<file path="src/rtl/ahb3lite_mem_slave.sv">
// ---------------------------------------------------------------------------
// ahb3lite_pkg / ahb3lite_mem_slave
//
// Purpose: AHB-Lite word-addressed memory target. Decodes IDLE/BUSY/NONSEQ/SEQ
// address phases, inserts WAIT_STATES HREADYOUT-low cycles per accepted
// transfer, commits writes to an internal word array, serves reads and
// returns the two-cycle ERROR response for out-of-range or non-word accesses.
// Status counters report committed writes and ERROR responses.
//
// Ports:
//   HCLK        in   bus clock, rising edge
//   HRESET      in   synchronous active-high reset
//   HSEL        in   slave select
//   HADDR       in   word address (32)
//   HWRITE      in   1 = write, 0 = read
//   HSIZE       in   transfer size, only WORD (3'b010) is legal
//   HBURST      in   burst type, informational only
//   HTRANS      in   IDLE/BUSY/NONSEQ/SEQ
//   HWDATA      in   write data (data phase)
//   HREADY      in   bus-level ready
//   HREADYOUT   out  slave ready
//   HRESP       out  OKAY/ERROR
//   HRDATA      out  read data (held outside read data phases)
//   o_wr_count  out  committed writes since reset, wraps (16)
//   o_err_count out  ERROR responses since reset, saturates (8)
//   o_last_addr out  address of most recent committed write (32)
//   o_last_data out  data of most recent committed write (32)
// ---------------------------------------------------------------------------
package ahb3lite_pkg;
  typedef enum logic [1:0] {
    IDLE   = 2'b00,
    BUSY   = 2'b01,
    NONSEQ = 2'b10,
    SEQ    = 2'b11
  } HTRANS_state;

  typedef enum logic [2:0] {
    SINGLE = 3'b000,
    INCR   = 3'b001,
    WRAP4  = 3'b010,
    INCR4  = 3'b011,
    WRAP8  = 3'b100,
    INCR8  = 3'b101,
    WRAP16 = 3'b110,
    INCR16 = 3'b111
  } HBURST_Type;

  typedef enum logic {
    OKAY  = 1'b0,
    ERROR = 1'b1
  } HRESP_state;

  localparam logic [2:0] HSIZE_WORD = 3'b010;
endpackage

module ahb3lite_mem_slave
  import ahb3lite_pkg::*;
#(
  parameter int          ADDR_W      = 6,
  parameter logic [31:0] BASE_ADDR   = 32'h0000_0000,
  parameter int          WAIT_STATES = 0
) (
  input  logic        HCLK,
  input  logic        HRESET,
  input  logic        HSEL,
  input  logic [31:0] HADDR,
  input  logic        HWRITE,
  input  logic [2:0]  HSIZE,
  input  HBURST_Type  HBURST,
  input  HTRANS_state HTRANS,
  input  logic [31:0] HWDATA,
  input  logic        HREADY,
  output logic        HREADYOUT,
  output HRESP_state  HRESP,
  output logic [31:0] HRDATA,
  output logic [15:0] o_wr_count,
  output logic [7:0]  o_err_count,
  output logic [31:0] o_last_addr,
  output logic [31:0] o_last_data
);

  typedef enum logic [2:0] {
    ST_READY = 3'd0,
    ST_WAIT  = 3'd1,
    ST_DATA  = 3'd2,
    ST_ERR1  = 3'd3,
    ST_ERR2  = 3'd4
  } state_t;

  localparam logic [3:0] WAIT_LAST = 4'(WAIT_STATES - 1);

  state_t             r_state;
  state_t             w_next;
  logic [3:0]         r_wait_cnt;
  logic [ADDR_W-1:0]  r_addr;
  logic [31:0]        r_full_addr;
  logic               r_write;
  logic [31:0]        r_hrdata;
  logic [15:0]        r_wr_count;
  logic [7:0]         r_err_count;
  logic [31:0]        r_last_addr;
  logic [31:0]        r_last_data;
  logic [31:0]        r_mem [2**ADDR_W];

  logic               w_slot_open;
  logic               w_accept;
  logic [31:0]        w_offset;
  logic               w_legal;
  logic               w_commit;
  logic               w_rd_phase;
  logic               w_unused;

  // HBURST carries no decode meaning for a flat memory.
  assign w_unused = ^HBURST;

  // Only states that drive HREADYOUT high can take a new address phase.
  assign w_slot_open = (r_state == ST_READY) || (r_state == ST_DATA) ||
                       (r_state == ST_ERR2);
  assign w_accept    = w_slot_open && HSEL && HREADY &&
                       ((HTRANS == NONSEQ) || (HTRANS == SEQ));

  // Unsigned subtract: addresses below BASE_ADDR wrap high and fail the range test.
  assign w_offset    = HADDR - BASE_ADDR;
  assign w_legal     = ((w_offset >> ADDR_W) == 32'd0) && (HSIZE == HSIZE_WORD);

  assign w_commit    = (r_state == ST_DATA) && r_write;
  assign w_rd_phase  = (r_state == ST_DATA) && !r_write;

  always_comb begin
    w_next    = r_state;
    HREADYOUT = 1'b1;
    HRESP     = OKAY;
    case (r_state)
      ST_READY, ST_DATA, ST_ERR2: begin
        if (r_state == ST_ERR2) HRESP = ERROR;
        if (w_accept) begin
          if (!w_legal)             w_next = ST_ERR1;
          else if (WAIT_STATES > 0) w_next = ST_WAIT;
          else                      w_next = ST_DATA;
        end else begin
          w_next = ST_READY;
        end
      end
      ST_WAIT: begin
        HREADYOUT = 1'b0;
        if (r_wait_cnt == WAIT_LAST) w_next = ST_DATA;
      end
      ST_ERR1: begin
        HREADYOUT = 1'b0;
        HRESP     = ERROR;
        w_next    = ST_ERR2;
      end
      default: w_next = ST_READY;
    endcase
  end

  // Control state, counters and status outputs
  always_ff @(posedge HCLK) begin
    if (HRESET) begin
      r_state     <= ST_READY;
      r_wait_cnt  <= 4'd0;
      r_hrdata    <= 32'd0;
      r_wr_count  <= 16'd0;
      r_err_count <= 8'd0;
      r_last_addr <= 32'd0;
      r_last_data <= 32'd0;
    end else begin
      r_state <= w_next;
      if (w_next == ST_WAIT)
        r_wait_cnt <= (r_state == ST_WAIT) ? r_wait_cnt + 4'd1 : 4'd0;
      else
        r_wait_cnt <= 4'd0;
      if (w_accept && !w_legal && (r_err_count != 8'hFF))
        r_err_count <= r_err_count + 8'd1;
      if (w_commit) begin
        r_wr_count  <= r_wr_count + 16'd1;
        r_last_addr <= r_full_addr;
        r_last_data <= HWDATA;
      end
      if (w_rd_phase)
        r_hrdata <= r_mem[r_addr];
    end
  end

  // Address-phase capture
  always_ff @(posedge HCLK) begin
    if (w_accept) begin
      r_addr      <= w_offset[ADDR_W-1:0];
      r_full_addr <= HADDR;
      r_write     <= HWRITE;
    end
  end

  // Memory array; contents survive reset, a reset edge blocks the commit.
  always_ff @(posedge HCLK) begin
    if (!HRESET && w_commit)
      r_mem[r_addr] <= HWDATA;
  end

  // Read data is live from the array during the read data phase so that a
  // write committed on the previous edge is visible.
  assign HRDATA      = w_rd_phase ? r_mem[r_addr] : r_hrdata;
  assign o_wr_count  = r_wr_count;
  assign o_err_count = r_err_count;
  assign o_last_addr = r_last_addr;
  assign o_last_data = r_last_data;

endmodule
</file>
<file path="config.mk">
export PLATFORM = ihp-sg13g2
export DESIGN_NAME = ahb3lite_mem_slave
export DESIGN_NICKNAME = d
export VERILOG_FILES = /design/src/rtl/ahb3lite_mem_slave.sv
export SDC_FILE = /design/constraint.sdc
export NUM_CORES = 2
export LEC_CHECK = 0
export BUFFER_PORTS_ARGS = -buffer_cell sg13g2_buf_4
export CAP_MARGIN = 20
export CORE_ASPECT_RATIO = 1.4
export CORE_MARGIN = 35
export CORE_UTILIZATION = 60
export CTS_BUF_LIST = sg13g2_buf_8
export CTS_CLUSTER_DIAMETER = 80
export DETAILED_ROUTE_END_ITERATION = 8
export PLACE_DENSITY_LB_ADDON = 0.1
export SYNTH_ARGS = -nofsm -noshare
export SYNTH_HDL_FRONTEND = slang
export SYNTH_SLANG_ARGS = --single-unit
export TNS_END_PERCENT = 5
</file>
<file path="constraint.sdc">
create_clock -name HCLK -period 4.35 [get_ports HCLK]
set_input_delay 0.2175 -clock HCLK [delete_from_list [all_inputs] [get_ports HCLK]]
set_output_delay 0.2175 -clock HCLK [all_outputs]
set_load 0.05 [all_outputs]
</file>
==> metrics.txt <==
Setup violations, final 0; drt drc 0; total track usage 0.133; Clk pwr share 0.267; pins over their fanout limit 2; Combinational Power Share 0.113; Finished Core Util 0.685; post-route minimum period 3980 ps; clock sink count 2214; Die Span X 546 um; CP required 4130 ps; Max VDD drop approximately 3.3 mV; Starting DRT DRC Count 4235; Synth top area share 0.570; gr busiest metal Metal2; Top delay family on crit path buffers and inverters; worst setup margin 373 ps; sequential element share of the synthesized area 0.570; io pins between 150 and 200; H-Tree Depth 6; Placement Cell Area 205000 um^2; Peak Freq between 0.2 and 0.3 GHz; Power Total about 45 mW; most frequent cell after synthesis mux2_1; Metal3 Use GR 0.207; Layout area overhead 13.3%; outcome complete, but fails checks; Metal2 Use GR 0.329; Slew headroom 0.413; Reg power frac 0.620; hold depth 6; Psw between 8 and 9 mW; Final Cycle Share 0.914; Tap Cells 0; Final Slew Violations 0; share of cells above drive strength 1 0.0733; fillcell total about 13k; Die Ht 736 um; synth top area cells dfrbpq_1, mux2_1, mux4_1; total global routing overflow 0; Final ANT Viol Nets 0; hold slack 162 ps; Worst R2R Path Depth 7; Post-Synthesis Cells 7084; CP endpoint kind output pin; top post-synthesis cells by count mux2_1, dfrbpq_1, mux4_1; Netlist cell types 39; Worst Hold Class input port to flop; DR vias/cell 6.39; first-pass GRT wire length 601 mm; crit path cell chain buf_1, buf_1, buf_1, mux2_1, mux4_1, nor2_1, nor4_1, buf_1, mux2_1, and2_1, buf_4; failing checks fanout limit; DRT Pass-1 Iters 5; # rows 175; pwr/cell area about 210 nW/um^2; max cap viols 0; wire per inst 42.4 um; worst slew pin tran roughly 1500 ps; post-CTS setup buffer count 0; Hold Path Origin HSEL; Worst path slowest cell nor4_1; Post-Layout Cell Count 10.1k; Mapped Area approximately 190000 um^2; Buf/Inv on CP 5; IO buf count 194; Final Cell Area 216000 um^2; worst r2r dst r_mem[31][1]; grt Metal4 use 0.00806; Max clock buf depth 4; footprint of the multi-input gates 70100 um^2; Fin. Hold Viols 0; RePlAce Congestion 0.527; latest clock arrival within the worst-skew pair 530 ps; worst r2r src r_state[0]; clock root buffer buf_8; hold endpoint o_err_count[6]; nature of the critical path startpoint flop; RSZ-0062 raised after global routing no; CTS tree built; Crit Path Category flop to output pin; cell mode on critical path buf_1; Clk pin slew, worst setup/hold paths ~30 ps; TNS Setup 0 ps; synthesis-stage register bit count 2214; initial antenna violation count 10; worst-path maximum fanout 8; worst reg-to-reg setup slack 1210 ps; Placed Instances approximately 9.6k; worst stage delay on the critical path around 630 ps; Vias 64.5k; die area 402000 um^2; starting density of the core 0.605; Synth Area per Inst 26.9 um^2; core area 315000 um^2; total internal power 37.4 mW; post-DP HPWL 327 mm; cell depth of the worst setup path 11; Reg area 108000 um^2; Post-synth top flop dfrbpq_1; switching part of the total 0.177; Synth Warn # 1; Final Skew approximately 20 ps; largest net degree at the start of global routing 17; crit path DAT 3760 ps; vias in the first global route 67.4k; Place WS around 960 ps; WL final 429 mm; Final nets about 10k; area leader, netlist dfrbpq_1; CTS Buf Count 358; Leak Pwr about 7600 nW
-- worst max path at each step --
| stage | to | slack [ps] |
|---|---|---|
| after global routing | HRDATA[1] | 130 |
| after global placement | HRDATA[1] | 950 |
| after CTS | HRDATA[1] | 310 |
| after detailed placement | HRDATA[1] | 960 |
| final | HRDATA[29] | 370 |
| after floorplan | r_hrdata[30] | 2400 |
-- tightest hold or removal path, delay by kind of cell --
kind,cells,cell delay (ps)
AND/OR/NAND/NOR,5,340
buffers and inverters,1,60
-- kinds of logic after synthesis --
kind of cell / share of synthesized area
compound gates: 0.0168
xor+xnor: 0.00160
buf+inv: 0.0611
flops: 0.570
mux: 0.310
other cells: 0.0000382
simple gates: 0.0399
-- flip-flops by register name, indices dropped and copies added (netlist names), named ones only --
| register | flops |
|---|---|
| r_mem | 2048 |
| o_last_addr | 32 |
| o_last_data | 32 |
| r_hrdata | 32 |
| r_full_addr | 27 |
| o_wr_count | 16 |
| o_err_count | 8 |
| r_addr | 5 |
| r_wait_cnt | 4 |
| r_state | 3 |
| r_write | 1 |
-- area by class of cell --
type / count / share of cell area
Inverter: 28 / 0.000732
Clock inverter: 1 / 0.0000337
Clock buffer: 401 / 0.0439
Tie cell: 2214 / 0.0745
Multi-Input combinational cell: 4009 / 0.325
Antenna cell: 4 / 0.000101
Timing Repair Buffer: 1232 / 0.0522
Sequential cell: 2214 / 0.503
-- repair_timing --
| item | CTS | global route |
|---|---|---|
| hold buffers | 70 | 0 |
| resized for setup | 0 | 0 |
| endpoints found under the hold margin | 275 | 0 |
| setup endpoints to repair | 0 | 0 |
-- layer usage --
| layer | routed length (um) | vias up |
|---|---|---|
| Metal4 | 17500 | 41 |
| Metal5 | 262 | - |
| Metal2 | 228000 | 31211 |
| Metal1 | - | 31558 |
| Metal3 | 183000 | 1701 |
-- power groups by stage --
stage          Sequential (mW)  Clock [mW]  Combinational, mW
5_1_grt                   28.2        12.8               5.36
3_3_place_gp              28.5           0               4.98
3_5_place_dp              28.5           0               5.00
2_1_floorplan             28.4           0               4.04
6_report                  28.2        12.1               5.13
4_1_cts                   28.2        12.0               5.05
-- cells in the final DEF (no fill, tap or decap), drive strengths merged, types with 13 or more instances in the layout --
cell | synthesis | layout
a21oi | 104 | 104
mux4 | 421 | 421
tiehi | 1 | 2214
a22oi | 89 | 89
and2 | 37 | 37
nor2 | 225 | 225
nor3 | 51 | 51
nor2b | 39 | 39
a221oi | 24 | 24
nand2b | 89 | 89
dfrbpq | 2214 | 2214
mux2 | 2370 | 2370
nand4 | 33 | 33
dlygate4sd3 | 0 | 70
o21ai | 94 | 94
buf | 832 | 1563
or2 | 18 | 18
nor4 | 51 | 51
inv | 28 | 29
nand3 | 56 | 56
or4 | 13 | 13
nand2 | 248 | 248
No activity file was read; power rests on OpenSTA's default activity.
